===== config.mk =====
export PLATFORM = ihp-sg13g2
export DESIGN_NAME = ldlt_tri_buffer_flat
export DESIGN_NICKNAME = d
export VERILOG_FILES = /design/src/rtl/ldlt_tri_buffer_pkg.sv /design/src/rtl/ldlt_tri_buffer_if.sv /design/src/rtl/ldlt_tri_buffer_mem.sv /design/src/rtl/ldlt_tri_buffer.sv /design/src/flat_wrapper.sv
export SDC_FILE = /design/constraint.sdc
export NUM_CORES = 1
export LEC_CHECK = 0
export BUFFER_PORTS_ARGS = -buffer_cell sg13g2_buf_2
export CAP_MARGIN = 20
export CELL_PAD_IN_SITES_DETAIL_PLACEMENT = 0
export CELL_PAD_IN_SITES_GLOBAL_PLACEMENT = 1
export CORE_MARGIN = 24
export CORE_UTILIZATION = 58
export DETAILED_ROUTE_END_ITERATION = 6
export PLACE_DENSITY = 0.85
export SYNTH_ARGS = -nofsm -noshare
export SYNTH_HDL_FRONTEND = slang
export SYNTH_SLANG_ARGS = --single-unit

===== constraint.sdc =====
create_clock -name clk -period 3.4 [get_ports clk]
set_input_delay 0.17 -clock clk [delete_from_list [all_inputs] [get_ports clk]]
set_output_delay 0.17 -clock clk [all_outputs]
set_load 0.01 [all_outputs]

===== src/rtl/ldlt_tri_buffer_pkg.sv =====
// Shared constants and size helpers for the lower-triangular stream buffer.
package ldlt_tri_buffer_pkg;

  localparam logic [1:0] ST_IDLE = 2'd0;
  localparam logic [1:0] ST_LOAD = 2'd1;
  localparam logic [1:0] ST_FULL = 2'd2;
  localparam logic [1:0] ST_READ = 2'd3;

  localparam logic ROW_MAJOR = 1'b0;
  localparam logic COL_MAJOR = 1'b1;

  // Matrix dimension: six degrees of freedom per node.
  function automatic int dim(input int node_num);
    return 6 * node_num;
  endfunction

  // Number of stored elements of the packed lower triangle.
  function automatic int l_size(input int node_num);
    int d;
    d = 6 * node_num;
    return d * (d + 1) / 2;
  endfunction

endpackage


===== src/rtl/ldlt_tri_buffer_if.sv =====
// Load stream, replay stream and status bundle of the triangular buffer.
interface ldlt_tri_buffer_if #(
  parameter int DATA_LEN = 32,
  parameter int NODE_NUM = 1
);
  import ldlt_tri_buffer_pkg::*;

  localparam int IDX_W = $clog2(dim(NODE_NUM));

  logic                i_start;
  logic                i_valid;
  logic [DATA_LEN-1:0] i_data;
  logic                o_in_ready;
  logic                i_rd_start;
  logic                i_mode;
  logic                o_valid;
  logic [DATA_LEN-1:0] o_data;
  logic [IDX_W-1:0]    o_row;
  logic [IDX_W-1:0]    o_col;
  logic                o_last;
  logic                i_out_ready;
  logic                o_loaded;
  logic                o_err;

  modport master (
    output i_start, i_valid, i_data, i_rd_start, i_mode, i_out_ready,
    input  o_in_ready, o_valid, o_data, o_row, o_col, o_last, o_loaded, o_err
  );

  modport slave (
    input  i_start, i_valid, i_data, i_rd_start, i_mode, i_out_ready,
    output o_in_ready, o_valid, o_data, o_row, o_col, o_last, o_loaded, o_err
  );

endinterface


===== src/rtl/ldlt_tri_buffer_mem.sv =====
// Simple dual-port storage for the packed triangle: one write, one registered read.
module ldlt_tri_mem #(
  parameter int DATA_LEN = 32,
  parameter int DEPTH    = 21,
  parameter int ADDR_W   = 5
) (
  input  logic                clk,
  input  logic                we,
  input  logic [ADDR_W-1:0]   waddr,
  input  logic [DATA_LEN-1:0] wdata,
  input  logic                re,
  input  logic [ADDR_W-1:0]   raddr,
  output logic [DATA_LEN-1:0] rdata
);

  logic [DATA_LEN-1:0] mem [DEPTH];

  // Contents are never cleared; read data is held between read enables.
  always_ff @(posedge clk) begin
    if (we) mem[waddr] <= wdata;
    if (re) rdata <= mem[raddr];
  end

endmodule


===== src/rtl/ldlt_tri_buffer.sv =====
// Stream-in / stream-out buffer for a packed lower-triangular matrix.
//
//  state | meaning
//  IDLE  | nothing held, waiting for a load
//  LOAD  | accepting elements in packed row-major order
//  FULL  | whole triangle held, replay or reload allowed
//  READ  | replaying row-major or column-major with coordinates
module ldlt_tri_buffer
  import ldlt_tri_buffer_pkg::*;
#(
  parameter int DATA_LEN = 32,
  parameter int NODE_NUM = 1,
  parameter int FRACTION = 16
) (
  input logic            clk,
  input logic            rst,
  ldlt_tri_buffer_if.slave bus
);

  localparam int DIM    = dim(NODE_NUM);
  localparam int L_SIZE = l_size(NODE_NUM);
  localparam int IDX_W  = $clog2(DIM);
  localparam int ADDR_W = $clog2(L_SIZE);
  localparam logic [IDX_W-1:0]  LAST_IDX  = IDX_W'(DIM - 1);
  localparam logic [ADDR_W-1:0] LAST_ADDR = ADDR_W'(L_SIZE - 1);

  // FRACTION only describes the data format; data passes through untouched.
  logic unused_frac;
  assign unused_frac = ^FRACTION;

  logic [1:0]          state;
  logic [ADDR_W-1:0]   wr_addr;
  logic                loaded;
  logic                err;
  logic                in_ready;
  logic                wr_en;
  logic                rd_go;

  logic [ADDR_W-1:0]   g_addr;
  logic [ADDR_W-1:0]   g_cstart;
  logic [ADDR_W-1:0]   next_cstart;
  logic [IDX_W-1:0]    g_row;
  logic [IDX_W-1:0]    g_col;
  logic                g_mode;
  logic                g_done;
  logic                g_last;
  logic                issue;

  logic                p_valid;
  logic [IDX_W-1:0]    p_row;
  logic [IDX_W-1:0]    p_col;
  logic                p_last;
  logic [DATA_LEN-1:0] rd_data;

  logic [DATA_LEN-1:0] f_data [2];
  logic [IDX_W-1:0]    f_row  [2];
  logic [IDX_W-1:0]    f_col  [2];
  logic                f_last [2];
  logic [1:0]          f_cnt;
  logic                push;
  logic                pop;
  logic                wr_hi;

  logic                out_valid;
  logic [DATA_LEN-1:0] out_data;
  logic [IDX_W-1:0]    out_row;
  logic [IDX_W-1:0]    out_col;
  logic                out_last;
  logic                accept;

  assign in_ready = (state == ST_LOAD);
  assign wr_en    = in_ready && bus.i_valid;
  assign rd_go    = (state == ST_FULL) && bus.i_rd_start && !bus.i_start;
  assign accept   = out_valid && bus.i_out_ready;

  // Issue a read only when the element cannot overflow the skid buffer:
  // at most one word may sit between memory output and skid entries.
  assign issue  = (state == ST_READ) && !g_done &&
                  ((f_cnt == 2'd0) || ((f_cnt == 2'd1) && !p_valid));
  assign g_last = (g_row == LAST_IDX) && (g_col == LAST_IDX);
  // Column c starts at c*(c+3)/2; consecutive starts differ by c+2.
  assign next_cstart = g_cstart + ADDR_W'(g_col) + ADDR_W'(2);

  // Sequencing between load, hold and replay.
  always_ff @(posedge clk or posedge rst) begin
    if (rst) begin
      state   <= ST_IDLE;
      wr_addr <= '0;
      loaded  <= 1'b0;
    end else begin
      case (state)
        ST_IDLE: begin
          if (bus.i_start) begin
            state   <= ST_LOAD;
            wr_addr <= '0;
          end
        end
        ST_LOAD: begin
          if (wr_en) begin
            wr_addr <= wr_addr + ADDR_W'(1);
            if (wr_addr == LAST_ADDR) begin
              state  <= ST_FULL;
              loaded <= 1'b1;
            end
          end
        end
        ST_FULL: begin
          if (bus.i_start) begin
            state   <= ST_LOAD;
            wr_addr <= '0;
            loaded  <= 1'b0;
          end else if (bus.i_rd_start) begin
            state <= ST_READ;
          end
        end
        default: begin
          if (accept && out_last) state <= ST_FULL;
        end
      endcase
    end
  end

  // Sticky protocol error: control pulses while busy, data outside a load.
  always_ff @(posedge clk or posedge rst) begin
    if (rst) begin
      err <= 1'b0;
    end else begin
      if ((bus.i_start || bus.i_rd_start) &&
          ((state == ST_LOAD) || (state == ST_READ)))
        err <= 1'b1;
      if (bus.i_valid && !in_ready && !((state == ST_FULL) && bus.i_start))
        err <= 1'b1;
    end
  end

  // Read address generator; column-major walks addresses by additions only.
  always_ff @(posedge clk or posedge rst) begin
    if (rst) begin
      g_addr   <= '0;
      g_cstart <= '0;
      g_row    <= '0;
      g_col    <= '0;
      g_mode   <= ROW_MAJOR;
      g_done   <= 1'b0;
    end else if (rd_go) begin
      g_addr   <= '0;
      g_cstart <= '0;
      g_row    <= '0;
      g_col    <= '0;
      g_mode   <= bus.i_mode;
      g_done   <= 1'b0;
    end else if (issue) begin
      if (g_last) begin
        g_done <= 1'b1;
      end else if (g_mode == ROW_MAJOR) begin
        g_addr <= g_addr + ADDR_W'(1);
        if (g_col == g_row) begin
          g_row <= g_row + IDX_W'(1);
          g_col <= '0;
        end else begin
          g_col <= g_col + IDX_W'(1);
        end
      end else if (g_row == LAST_IDX) begin
        g_col    <= g_col + IDX_W'(1);
        g_row    <= g_col + IDX_W'(1);
        g_cstart <= next_cstart;
        g_addr   <= next_cstart;
      end else begin
        g_row  <= g_row + IDX_W'(1);
        g_addr <= g_addr + ADDR_W'(g_row) + ADDR_W'(1);
      end
    end
  end

  // Coordinates travel alongside the memory read so they line up with rd_data.
  always_ff @(posedge clk or posedge rst) begin
    if (rst) begin
      p_valid <= 1'b0;
      p_row   <= '0;
      p_col   <= '0;
      p_last  <= 1'b0;
    end else begin
      p_valid <= issue;
      if (issue) begin
        p_row  <= g_row;
        p_col  <= g_col;
        p_last <= g_last;
      end
    end
  end

  ldlt_tri_mem #(
    .DATA_LEN(DATA_LEN),
    .DEPTH   (L_SIZE),
    .ADDR_W  (ADDR_W)
  ) u_mem (
    .clk  (clk),
    .we   (wr_en),
    .waddr(wr_addr),
    .wdata(bus.i_data),
    .re   (issue),
    .raddr(g_addr),
    .rdata(rd_data)
  );

  assign push  = p_valid && !((f_cnt == 2'd0) && accept);
  assign pop   = (f_cnt != 2'd0) && accept;
  assign wr_hi = (f_cnt == 2'd2) || ((f_cnt == 2'd1) && !pop);

  // Two-entry skid: catches a read word whenever it is not taken directly.
  always_ff @(posedge clk or posedge rst) begin
    if (rst) begin
      f_cnt <= 2'd0;
      for (int i = 0; i < 2; i++) begin
        f_data[i] <= '0;
        f_row[i]  <= '0;
        f_col[i]  <= '0;
        f_last[i] <= 1'b0;
      end
    end else begin
      if (pop) begin
        f_data[0] <= f_data[1];
        f_row[0]  <= f_row[1];
        f_col[0]  <= f_col[1];
        f_last[0] <= f_last[1];
      end
      if (push) begin
        if (wr_hi) begin
          f_data[1] <= rd_data;
          f_row[1]  <= p_row;
          f_col[1]  <= p_col;
          f_last[1] <= p_last;
        end else begin
          f_data[0] <= rd_data;
          f_row[0]  <= p_row;
          f_col[0]  <= p_col;
          f_last[0] <= p_last;
        end
      end
      f_cnt <= f_cnt + {1'b0, push} - {1'b0, pop};
    end
  end

  // Present the oldest element: skid head first, else the fresh memory word.
  always_comb begin
    out_valid = 1'b0;
    out_data  = '0;
    out_row   = '0;
    out_col   = '0;
    out_last  = 1'b0;
    if (f_cnt != 2'd0) begin
      out_valid = 1'b1;
      out_data  = f_data[0];
      out_row   = f_row[0];
      out_col   = f_col[0];
      out_last  = f_last[0];
    end else if (p_valid) begin
      out_valid = 1'b1;
      out_data  = rd_data;
      out_row   = p_row;
      out_col   = p_col;
      out_last  = p_last;
    end
  end

  assign bus.o_in_ready = in_ready;
  assign bus.o_valid    = out_valid;
  assign bus.o_data     = out_data;
  assign bus.o_row      = out_row;
  assign bus.o_col      = out_col;
  assign bus.o_last     = out_last;
  assign bus.o_loaded   = loaded;
  assign bus.o_err      = err;

endmodule


===== src/flat_wrapper.sv =====
// flat-port wrapper written by rule: the top's interface ports become plain ports
module ldlt_tri_buffer_flat import ldlt_tri_buffer_pkg::*;
#(
  parameter int DATA_LEN = 32,
  parameter int NODE_NUM = 1,
  parameter int FRACTION = 16
)
  (clk, rst, bus_i_start, bus_i_valid, bus_i_data, bus_i_rd_start, bus_i_mode, bus_i_out_ready, bus_o_in_ready, bus_o_valid, bus_o_data, bus_o_row, bus_o_col, bus_o_last, bus_o_loaded, bus_o_err);
  ldlt_tri_buffer_if #(.DATA_LEN(DATA_LEN), .NODE_NUM(NODE_NUM)) bus_i ();
  input logic clk;
  input logic rst;
  input wire logic [$bits(bus_i.i_start)-1:0] bus_i_start;
  input wire logic [$bits(bus_i.i_valid)-1:0] bus_i_valid;
  input wire logic [$bits(bus_i.i_data)-1:0] bus_i_data;
  input wire logic [$bits(bus_i.i_rd_start)-1:0] bus_i_rd_start;
  input wire logic [$bits(bus_i.i_mode)-1:0] bus_i_mode;
  input wire logic [$bits(bus_i.i_out_ready)-1:0] bus_i_out_ready;
  output wire logic [$bits(bus_i.o_in_ready)-1:0] bus_o_in_ready;
  output wire logic [$bits(bus_i.o_valid)-1:0] bus_o_valid;
  output wire logic [$bits(bus_i.o_data)-1:0] bus_o_data;
  output wire logic [$bits(bus_i.o_row)-1:0] bus_o_row;
  output wire logic [$bits(bus_i.o_col)-1:0] bus_o_col;
  output wire logic [$bits(bus_i.o_last)-1:0] bus_o_last;
  output wire logic [$bits(bus_i.o_loaded)-1:0] bus_o_loaded;
  output wire logic [$bits(bus_i.o_err)-1:0] bus_o_err;
  assign bus_i.i_start = bus_i_start;
  assign bus_i.i_valid = bus_i_valid;
  assign bus_i.i_data = bus_i_data;
  assign bus_i.i_rd_start = bus_i_rd_start;
  assign bus_i.i_mode = bus_i_mode;
  assign bus_i.i_out_ready = bus_i_out_ready;
  assign bus_o_in_ready = bus_i.o_in_ready;
  assign bus_o_valid = bus_i.o_valid;
  assign bus_o_data = bus_i.o_data;
  assign bus_o_row = bus_i.o_row;
  assign bus_o_col = bus_i.o_col;
  assign bus_o_last = bus_i.o_last;
  assign bus_o_loaded = bus_i.o_loaded;
  assign bus_o_err = bus_i.o_err;
  ldlt_tri_buffer #(.DATA_LEN(DATA_LEN), .NODE_NUM(NODE_NUM), .FRACTION(FRACTION)) u_core (.clk(clk), .rst(rst), .bus(bus_i));
endmodule

==> metrics.md, run 1 <==
| Metric | Value |
|---|---|
| Total GRT Usage | 0.109 |
| CTS Buffer Depth | 3 |
| TritonCTS clock tree | built |
| Register area share after synthesis | 0.564 |
| Vias | 24,200 |
| IO buf count | 81 |
| Synth Area per Inst | between 20 and 25 um2 |
| Leakage | 3000 nW |
| Reg-to-Reg Start | u_core.state[0]$_DFFE_PP0P_ |
| Clock transition at the registers of the reported paths | approximately 0.030 ns |
| Hold Path End | u_core.u_mem.mem[11][4]$_DFFE_PP_ |
| Hold Crit Class | input pin to flop |
| Clk Latency, worst-skew pair | 0.36 ns |
| Detailed Place HPWL | 101,000 um |
| Area of the mapped netlist | approximately 71,000 um2 |
| FF-to-FF path depth | 7 |
| Yosys reg bits | 819 |
| Clock root buffer | buf_16 |
| Setup TNS | 0 ns |
| Residual DRC | 0 |
| Tcrit/Tclk final | 0.662 |
| H-Tree Depth | 4 |
| Number of max-fanout violations in the final report | 1 |
| Yosys warns | 1 |
| Cts bufs inserted | 120 |
| Status | finished, violations left |
| CP Data Required Time | between 3 and 4 ns |
| Final Hold Viols | 0 |
| Tapcell count | 0 |
| Share of post-route cells with drive strength above 1 | 0.0637 |
| Crit Path Class | flop to flop |
| RePlAce Congestion | 0.481 |
| First-pass GRT wire length | 203,000 um |
| Hold Path Stages | 2 |
| RSZ-0062 raised after global routing | no |
| Final WL | 135,000 um |
| # diodes | 0 |
| Max FO, Critical Path | 8 |
| Core ar. | 120,000 um2 |
| Die Y | around 400 um |
| Hold Crit Start | bus_i_data[4] |
| CP startpoint | u_core.state[0]$_DFFE_PP0P_ |
| IO Pins | 82 |
| Antenna violations before repair | 0 |
| Vias in the first global route | 25,900 |
| Minimum clock period | 2.25 ns |
| Register-to-register setup slack | 1.15 ns |
| Hold slack | ~0.066 ns |
| Via density | 6.32 |
| Die W | 398 um |
| Max Freq | 445 MHz |
| Clk_skew | around 0.011 ns |
| Arrival time at the worst endpoint | 2.48 ns |
| Slew HR | 0.636 |
| Die area | 159,000 um2 |
| Clk sink count | just over 800 |
| Max Slew Vio Count | 0 |
| Wire per inst | 35.4 um |
| Reg2reg end | u_core.u_mem.mem[10][20]$_DFFE_PP_ |
| Rows | 91 |
| P per Cell Area | 343 nW/um2 |
| Antenna Nets Post-Route | 0 |
| TritonRoute pass-1 iters | 5 |
| P&R area growth vs syn | 15.2% |
| Initial DRC count | between 1,000 and 1,500 |
| Largest net degree at the start of global routing | 17 |
| CP startpoint kind | flop |
| Post-synth top flop | dfrbpq_1 |
| Initial core utilization | 0.591 |
| Worst Max-Slew Pin Slew | 0.913 ns |
| Final nets | 3,860 |
| Crit path capture type | flop |
| Congestion Overflow GR | 0 |
| Failing checks | fanout limit |
| Post-synth cell types | 37 |
| Cells after Synth | 2,858 |
| Max Cap Violations | 0 |
| Final Setup Violations | 0 |
| Post-CTS Setup Inserts | 0 |
| Total power | 0.0281 W |
| Peak supply drop | 7720 uV |
## logic make-up (layout without fill, tap and decap cells)
group,count (synthesis),in the layout,synth area share
mux,977,977,0.286
flops,819,819,0.564
simple gates,384,384,0.0445
buf+inv,366,634,0.0588
compound gates,288,288,0.0412
xor+xnor,23,23,0.00470
other cells,1,704,0.000102
## cell usage after synthesis, types with 3 or more instances
library cell | number | area (um2)
a21o_1 | 4 | 50.8
a21oi_1 | 76 | 689
a221oi_1 | 41 | 595
a22oi_1 | 41 | 445
and2_1 | 52 | 472
and3_1 | 3 | 38.1
buf_1 | 146 | 1060
buf_16 | 6 | 272
buf_2 | 91 | 826
buf_4 | 42 | 610
buf_8 | 53 | 1250
dfrbpq_1 | 819 | 40100
inv_1 | 25 | 136
mux2_1 | 845 | 15300
mux4_1 | 132 | 5030
nand2_1 | 143 | 1040
nand2b_1 | 12 | 109
nand3_1 | 15 | 136
nand3b_1 | 3 | 38.1
nand4_1 | 9 | 98.0
nor2_1 | 95 | 689
nor2b_1 | 13 | 118
nor3_1 | 3 | 27.2
nor4_1 | 16 | 174
o21ai_1 | 125 | 1130
or2_1 | 10 | 90.7
xnor2_1 | 15 | 218
xor2_1 | 8 | 116
## per-stage QoR
step,setup slack [ns],cells,instance area [um2],utilization
5_1_grt,0.979,3829,81900,0.680
6_report,1.15,3829,81900,0.680
4_1_cts,1.15,3828,81900,0.680
3_5_place_dp,1.10,3679,75700,0.629
2_1_floorplan,1.05,3561,76200,-
3_3_place_gp,1.13,3679,75700,0.629
## layout make-up
class | count | area [um2]
fillers | 5015 | 38500
multi-input cells | 1672 | 26800
flip-flops and latches | 819 | 40100
tie cells | 704 | 5110
clock buffers | 130 | 5900
repair buffers | 476 | 3830
inverters | 28 | 161
## worst max-delay path: stages, from the launching register on
cell      delay [ns]
dfrbpq_1        0.23
inv_2           0.11
nor2_2          0.12
nand3_1         0.23
nor2_1          0.65
buf_2           0.36
buf_2           0.22
mux2_1          0.19
## routing by layer
layer | wire length [um] | GRT usage
Metal5 | 11 | 0
Metal2 | 71700 | 0.265
Metal4 | 3240 | 0.00231
Metal3 | 60500 | 0.177
## flip-flops by register name (all words and copies together) (netlist names), 2 cells and up
| signal | cells |
|---|---|
| u_core.u_mem.mem | 672 |
| u_core.f_data | 64 |
| u_core.u_mem.rdata | 32 |
| u_core.f_col | 6 |
| u_core.f_row | 6 |
| u_core.g_addr | 5 |
| u_core.g_cstart | 5 |
| u_core.wr_addr | 5 |
| u_core.g_col | 3 |
| u_core.g_row | 3 |
| u_core.p_col | 3 |
| u_core.p_row | 3 |
| u_core.f_cnt | 2 |
| u_core.f_last | 2 |
| u_core.state | 2 |
## power by group
| group | total, W | switching, W | internal, W |
|---|---|---|---|
| logic | 0.00503 | 0.00226 | 0.00277 |
| registers | 0.0147 | 0.000490 | 0.0142 |
| clock network | 0.00839 | 0.00284 | 0.00554 |
## cells in the final DEF, fill, tap and decap left out, drive strengths merged, types with 52 or more instances in the layout
cell	instances
tiehi	704
and2	52
nand2	145
dfrbpq	819
o21ai	125
mux2	845
a21oi	77
nor2	97
buf	586
mux4	132
## worst max-delay path by stage
stage | endpoint | slack, ns | cells after the start
6_report | u_core.u_mem.mem[10][20]$_DFFE_PP_ | 1.15 | 7
5_1_grt | u_core.u_mem.mem[10][13]$_DFFE_PP_ | 0.98 | 7
4_1_cts | u_core.u_mem.mem[14][27]$_DFFE_PP_ | 1.15 | 7
3_5_place_dp | u_core.u_mem.mem[1][16]$_DFFE_PP_ | 1.10 | 7
3_3_place_gp | u_core.u_mem.mem[1][15]$_DFFE_PP_ | 1.13 | 7
2_1_floorplan | u_core.bus.o_err$_DFFE_PP0P_ | 1.05 | 1
## what timing repair did
item	CTS	global route
hold buffers	19	1
hold endpoints to repair	57	1
gates resized for setup	0	0
endpoints found under the setup margin	0	0
(Power assumes the default switching activity.)
==> inputs of run 2 (changes only) <==
- CORE_UTILIZATION: 58 -> 53
- PLACE_DENSITY: 0.85 -> 0.78
- clock period: 3.4 -> 2.2 ns (I/O delays scaled with it)
==> run 2 against run 1 <==
  * The run still ends with fanout limit unresolved
  * Sequential cell count did not move
  * Clock power rose by 55%
  * Critical endpoint is now u_core.u_mem.mem[3][14]$_DFFE_PP_
  * Global-route usage fell by 0.32 points
==> metrics.md, run 2 (synthesis gave the netlist of run 1 again) <==
| Metric | Value |
|---|---|
| Status | finished, violations left (unchanged) |
| Failing checks | fanout limit (unchanged) |
| Clk Latency, worst-skew pair | 0.37 ns (was 0.36 ns) |
| # fillers | 6,112 (was 5,015) |
| Total GRT Usage | 0.106 (was 0.109) |
| CP startpoint kind | input pin (was flop) |
| Initial DRC count | 1,091 (was 1,282) |
| Vias in the first global route | 26,100 (was 25,900) |
| Clock root buffer | buf_16 (unchanged) |
| FF/Latch Area | 40,100 um2 (unchanged) |
| Share of post-route cells with drive strength above 1 | 0.0826 (was 0.0637) |
| RePlAce Congestion | 0.487 (was 0.481) |
| Setup TNS | 0 ns (unchanged) |
| Vias | 24,400 (was 24,200) |
| CTS Buffer Depth | 3 (unchanged) |
| Antenna Nets Post-Route | 0 (unchanged) |
| Commonest cells after routing, fill and taps aside | mux2_1, dfrbpq_1, tiehi (unchanged) |
| Die W | 414 um (was 398 um) |
| Leakage | 3700 nW (was 3000 nW) |
| Biggest register | u_core.u_mem.mem (unchanged) |
| Largest net degree at the start of global routing | 17 (unchanged) |
| Antenna violations before repair | 0 (unchanged) |
| RSZ-0062 raised after global routing | no (unchanged) |
| First-pass GRT wire length | 209,000 um (was 203,000 um) |
| Tapcell count | 0 (unchanged) |
| Cts bufs inserted | 120 (unchanged) |
| Crit Path Class | input pin to flop (was flop to flop) |
| Via density | 6.27 (was 6.32) |
| Tcrit/Tclk final | 0.903 |
| Congestion Overflow GR | 0 (unchanged) |
| Worst slack, placed | 0.309 ns (was 1.10 ns) |
| Residual DRC | 0 (unchanged) |
| Core ar. | 133,000 um2 (was 120,000 um2) |
| IO buf count | 81 (unchanged) |
| Number of max-fanout violations in the final report | 1 (unchanged) |
| Final Hold Viols | 0 (unchanged) |
| Clk sink count | 819 (unchanged) |
| Placed cell count | 3,731 (was 3,679) |
| CP Data Required Time | 2.43 ns (was 3.63 ns) |
| P&R area growth vs syn | 16.6% (was 15.2%) |
| P per Cell Area | 527 nW/um2 (was 343 nW/um2) |
| Arrival time at the worst endpoint | 2.21 ns (was 2.48 ns) |
| Clk_skew | 0.0191 ns (was 0.0109 ns) |
| Initial core utilization | 0.535 (was 0.591) |
| Final nets | 3,929 (was 3,860) |
| Max Freq | 503 MHz |
| # diodes | 0 (unchanged) |
| Metal4 WL | 3180 um (was 3240 um) |
| Final Setup Violations | 0 (unchanged) |
| Max FO, Critical Path | 8 (unchanged) |
| Multi-input gate area | 26,800 um2 (unchanged) |
| Total power | 0.0437 W (was 0.0281 W) |
| Crit path capture type | flop (unchanged) |
| Final cell count without fillers | 3,898 (was 3,829) |
| Metal3 wire length | 64,300 um (was 60,500 um) |
| Post-CTS Setup Inserts | 0 (unchanged) |
| Worst Max-Slew Pin Slew | 0.470 ns (was 0.913 ns) |
| Post-CTS sizing | 0 (unchanged) |
| Max Cap Violations | 0 (unchanged) |
| Wire per inst | 36.4 um (was 35.4 um) |
| IO Pins | 82 (unchanged) |
| TritonRoute pass-1 iters | 5 (unchanged) |
| Minimum clock period | 1.99 ns |
| Wire length on Metal2 | 74,200 um (was 71,700 um) |
| Die area | 172,000 um2 (was 159,000 um2) |
| Peak supply drop | 12,200 uV (was 7720 uV) |
| Max Slew Vio Count | 0 (unchanged) |
| Largest registers | u_core.u_mem.mem (672), u_core.f_data (64), u_core.u_mem.rdata (32) (unchanged) |
| Die Y | 414 um (was 398 um) |
| Final core occ | 0.624 (was 0.680) |
| Clock transition at the registers of the reported paths | 0.02 ns (was 0.03 ns) |
| Slew HR | 0.813 (was 0.636) |
| Max FFs per register | 672 (unchanged) |
| TritonCTS clock tree | built (unchanged) |
| H-Tree Depth | 4 (unchanged) |
| Final WS setup | 0.213 ns (was 1.15 ns) |
| Final WL | 142,000 um (was 135,000 um) |
| Most common cell after layout, fill and taps aside | mux2_1 (unchanged) |
| Rows | 96 (was 91) |
| Register-to-register setup slack | 0.26 ns (was 1.15 ns) |
| Detailed Place HPWL | 107,000 um (was 101,000 um) |
| Hold Crit Class | input pin to flop (unchanged) |
==> run 2: metal layers <==
metal,up-vias,share of wire,GRT usage
Metal2,11700,0.52,0.254
Metal5,-,0.00045,0
Metal4,8,0.022,0.00315
Metal1,12400,-,-
Metal3,375,0.45,0.174
==> run 2: worst max-delay path, cell delays in order <==
cell	delay (ns)
dlygate4sd3_1	0.35
buf_2	0.08
nor2b_2	0.18
nand4_1	0.33
nor4_1	0.26
buf_2	0.28
buf_1	0.36
mux2_1	0.24
==> run 2: path summary, 6_finish.rpt <==
path | start | endpoint | depth (start not counted)
max in group asynchronous | rst | u_core.g_cstart[4]$_DFFE_PP0P_ | 6
hold / removal | bus_i_data[12] | u_core.u_mem.mem[10][12]$_DFFE_PP_ | 3
min in group asynchronous | rst | u_core.p_col[2]$_DFFE_PP0P_ | 3
hold reg to reg | u_core.f_col[1]$_DFFE_PP0P_ | u_core.f_col[1]$_DFFE_PP0P_ | 1
setup / recovery | bus_i_valid | u_core.u_mem.mem[3][14]$_DFFE_PP_ | 8
setup reg to reg | u_core.state[1]$_DFFE_PP0P_ | u_core.u_mem.mem[3][14]$_DFFE_PP_ | 6
==> run 2: stage by stage <==
step           hold WS (ns)  cell area, um2
6_report              0.152           82900
2_1_floorplan         0.206           76200
4_1_cts              0.0108           82900
3_3_place_gp          0.296           76400
5_1_grt              0.0624           82900
3_5_place_dp          0.299           76400
==> run 2: where the power goes <==
part,switching [W],internal [W]
clock network,0.00442,0.00856
logic,0.00350,0.00448
registers,0.000832,0.0219
total,0.00876,0.0349
==> run 2: final cells by class <==
class,count,area share
Timing Repair Buffer,545,0.0582
Sequential cell,819,0.484
Multi-Input combinational cell,1672,0.323
Inverter,28,0.00197
Tie cell,704,0.0616
Clock buffer,130,0.0711
==> run 2: what timing repair did <==
item | 4_1_cts | 5_1_grt
hold buffers | 36 | 1
endpoints found under the hold margin | 147 | 5
setup endpoints to repair | 0 | 0
==> inputs of run 3 (changes only) <==
- CORE_MARGIN: 24 -> not set
- PLACE_DENSITY: 0.78 -> 0.84
==> run 3 against run 2 <==
  * The flow still finishes with violations (fanout limit)
  * Count of clock-buffer cells in the layout is the same
  * Sequential cell count is the same
  * Routed wire length fell by 1.5%
  * Sequential power barely moved
  * Combinational power rose by 2%
  * Register-to-register slack got worse by 0.06 ns
==> metrics.md, run 3 (synthesis gave the netlist of run 1 again) <==
| Metric | Value |
|---|---|
| Commonest cells after routing, fill and taps aside | mux2_1, dfrbpq_1, tiehi (unchanged) |
| Vias in the first global route | 26,200 (was 26,100) |
| Leakage | 3710 nW (was 3700 nW) |
| CP Data Required Time | 2.33 ns (was 2.43 ns) |
| Register-to-register setup slack | 0.20 ns (was 0.26 ns) |
| Wire length on Metal2 | 74,700 um (was 74,200 um) |
| Placed cell count | 3,720 (was 3,731) |
| Rows | 96 (unchanged) |
| WP buf/inv | 3 (was 4) |
| IO buf count | 81 (unchanged) |
| Max Freq | 499 MHz (was 503 MHz) |
| Total GRT Usage | 0.111 (was 0.106) |
| Clk_skew | 0.0124 ns (was 0.0191 ns) |
| Worst path slowest cell | dfrbpq_1 (was buf_1) |
| Number of max-fanout violations in the final report | 1 (unchanged) |
| Final core occ | 0.625 (was 0.624) |
| TritonRoute pass-1 iters | 4 (was 5) |
| Max Cap Violations | 0 (unchanged) |
| RePlAce Congestion | 0.449 (was 0.487) |
| CP startpoint kind | flop (was input pin) |
| Crit path capture type | flop (unchanged) |
| Slew HR | 0.734 (was 0.813) |
| Reg2reg end | u_core.g_addr[2]$_DFFE_PP0P_ (was u_core.u_mem.mem[3][14]$_DFFE_PP_) |
| Failing checks | fanout limit (unchanged) |
| Setup TNS | 0 ns (unchanged) |
| Initial core utilization | 0.536 (was 0.535) |
| Hold Crit Class | input pin to flop (unchanged) |
| Via density | 6.31 (was 6.27) |
| Critical path, cell by cell | buf_4 > buf_2 > buf_4 > nor2_1 > o21ai_1 > xnor2_1 > nor2_1 > a221oi_1 > o21ai_1 (was dlygate4sd3_1 > buf_2 > nor2b_2 > nand4_1 > nor4_1 > buf_2 > buf_1 > mux2_1) |
| Wire per inst | 35.9 um (was 36.4 um) |
| Vias | 24,500 (was 24,400) |
| P&R area growth vs syn | 16.8% (was 16.6%) |
| Peak supply drop | 16,400 uV (was 12,200 uV) |
| TritonCTS clock tree | built (unchanged) |
| Final nets | 3,918 (was 3,929) |
| P per Cell Area | 527 nW/um2 (about the same) |
| Clk sink count | 819 (unchanged) |
| Max FFs per register | 672 (unchanged) |
| Metal4 WL | 2730 um (was 3180 um) |
| Hold Path End | u_core.f_cnt[1]$_DFF_PP0_ (was u_core.u_mem.mem[10][12]$_DFFE_PP_) |
| Die W | 401 um (was 414 um) |
| Congestion Overflow GR | 0 (unchanged) |
| Arrival time at the worst endpoint | 2.14 ns (was 2.21 ns) |
| Cts bufs inserted | 120 (unchanged) |
| Clock root buffer | buf_16 (unchanged) |
| H-Tree Depth | 4 (unchanged) |
| IO Pins | 82 (unchanged) |
| Largest stage delay on the critical path | 0.49 ns (was 0.36 ns) |
| Largest net degree at the start of global routing | 17 (unchanged) |
| Max FO, Critical Path | 8 (unchanged) |
| Hold Path Stages | 4 (was 3) |
| CTS Buffer Depth | 3 (unchanged) |
| Most common cell after layout, fill and taps aside | mux2_1 (unchanged) |
| Max Slew Vio Count | 0 (unchanged) |
| Minimum clock period | 2.00 ns (was 1.99 ns) |
| CP Depth | 9 (was 8) |
| Antenna Nets Post-Route | 0 (unchanged) |
| Antenna violations before repair | 0 (unchanged) |
| Tcrit/Tclk final | 0.911 (was 0.903) |
| RSZ-0062 raised after global routing | no (unchanged) |
| First-pass GRT wire length | 207,000 um (was 209,000 um) |
| Reg-to-Reg Start | u_core.g_addr[1]$_DFFE_PP0P_ (was u_core.state[1]$_DFFE_PP0P_) |
| Worst Max-Slew Pin Slew | 0.666 ns (was 0.470 ns) |
| Core ar. | 133,000 um2 (about the same) |
| Initial DRC count | 1,253 (was 1,091) |
| Tapcell count | 0 (unchanged) |
| # diodes | 0 (unchanged) |
| Hold slack | 0.0846 ns (was 0.152 ns) |
| Final WL | 140,000 um (was 142,000 um) |
| # fillers | 5,991 (was 6,112) |
| Biggest register | u_core.u_mem.mem (unchanged) |
| Clock transition at the registers of the reported paths | 0.03 ns (was 0.02 ns) |
| CP top delay family | buffers and inverters (unchanged) |
| Final Hold Viols | 0 (unchanged) |
| Residual DRC | 0 (unchanged) |
| Status | finished, violations left (unchanged) |
| Placed cell area | 76,500 um2 (was 76,400 um2) |
| Final Setup Violations | 0 (unchanged) |
| Largest registers | u_core.u_mem.mem (672), u_core.f_data (64), u_core.u_mem.rdata (32) (unchanged) |
| Fin area | 83,000 um2 (was 82,900 um2) |
| Die area | 161,000 um2 (was 172,000 um2) |
| Final cell count without fillers | 3,887 (was 3,898) |
| Metal3 wire length | 62,200 um (was 64,300 um) |
| Share of post-route cells with drive strength above 1 | 0.0877 (was 0.0826) |
| Detailed Place HPWL | 103,000 um (was 107,000 um) |
| Crit Path Class | flop to flop (was input pin to flop) |
| Clk Latency, worst-skew pair | 0.36 ns (was 0.37 ns) |
| Hold Crit Start | bus_i_out_ready (was bus_i_data[12]) |
| FF-to-FF path depth | 9 (was 6) |
| Die Y | 401 um (was 414 um) |
[run 3: changes by cell type in the layout (fill, tap and decap cells not counted), moves of 2 or more]
cell,change
dlygate4sd3_1,-2
buf_4,+19
buf_8,+5
buf_2,-6
buf_1,-27
[run 3: how the worst max path moves through the flow]
| stage | startpoint | endpoint | slack (ns) |
|---|---|---|---|
| floorplan | rst | u_core.bus.o_err$_DFFE_PP0P_ | 0.87 |
| global placement | u_core.state[1]$_DFFE_PP0P_ | u_core.u_mem.rdata[16]$_DFFE_PP_ | 0.02 |
| detailed placement | u_core.state[1]$_DFFE_PP0P_ | u_core.u_mem.rdata[13]$_DFFE_PP_ | 0.04 |
| CTS | u_core.state[1]$_DFFE_PP0P_ | u_core.u_mem.rdata[10]$_DFFE_PP_ | 0.02 |
| global route | u_core.f_cnt[1]$_DFF_PP0_ | bus_o_data[22] | 0.03 |
| finish | u_core.g_addr[1]$_DFFE_PP0P_ | u_core.g_addr[2]$_DFFE_PP0P_ | 0.20 |
[run 3: per-stage QoR]
step / power [W] / setup WS [ns]
floorplan: 0.0287 / 0.874
CTS: 0.0438 / 0.0238
global route: 0.0449 / 0.0309
detailed placement: 0.0309 / 0.0352
finish: 0.0438 / 0.196
global placement: 0.0307 / 0.0205
[run 3: cell type report]
class	instances	area, um2	share of cell area
clock buffers	130	5900	0.0710
repair buffers	534	4930	0.0594
inverters	28	163	0.00197
tie cells	704	5110	0.0615
flip-flops and latches	819	40100	0.483
multi-input cells	1672	26800	0.323
[run 3: where the power goes]
part	internal, W	total (W)	switching (W)
Combinational	0.00456	0.00816	0.00361
Clock	0.00856	0.0130	0.00440
Sequential	0.0219	0.0226	0.000749
Total	0.0350	0.0438	0.00875
[run 3: timing repair]
item / 4_1_cts / 5_1_grt
endpoints found under the hold margin: 152 / 0
endpoints found under the setup margin: 0 / 12
hold buffers: 35 / 0
setup buffers: 0 / 2
gates resized for setup: 0 / 2
[run 3: worst register-to-register path, stage by stage (launching register included)]
cell and delay, ns:
dfrbpq_1 0.49, buf_4 0.29, buf_2 0.15, buf_4 0.15, nor2_1 0.06, o21ai_1 0.12
xnor2_1 0.09, nor2_1 0.07, a221oi_1 0.05, o21ai_1 0.32
[run 3: routing by layer]
layer   global-route usage  vias up  part of all wire
Metal5                   0        -                 0
Metal1                   -    12400                 -
Metal3               0.181      397              0.45
Metal2               0.271    11800              0.54
Metal4             0.00177        0             0.020
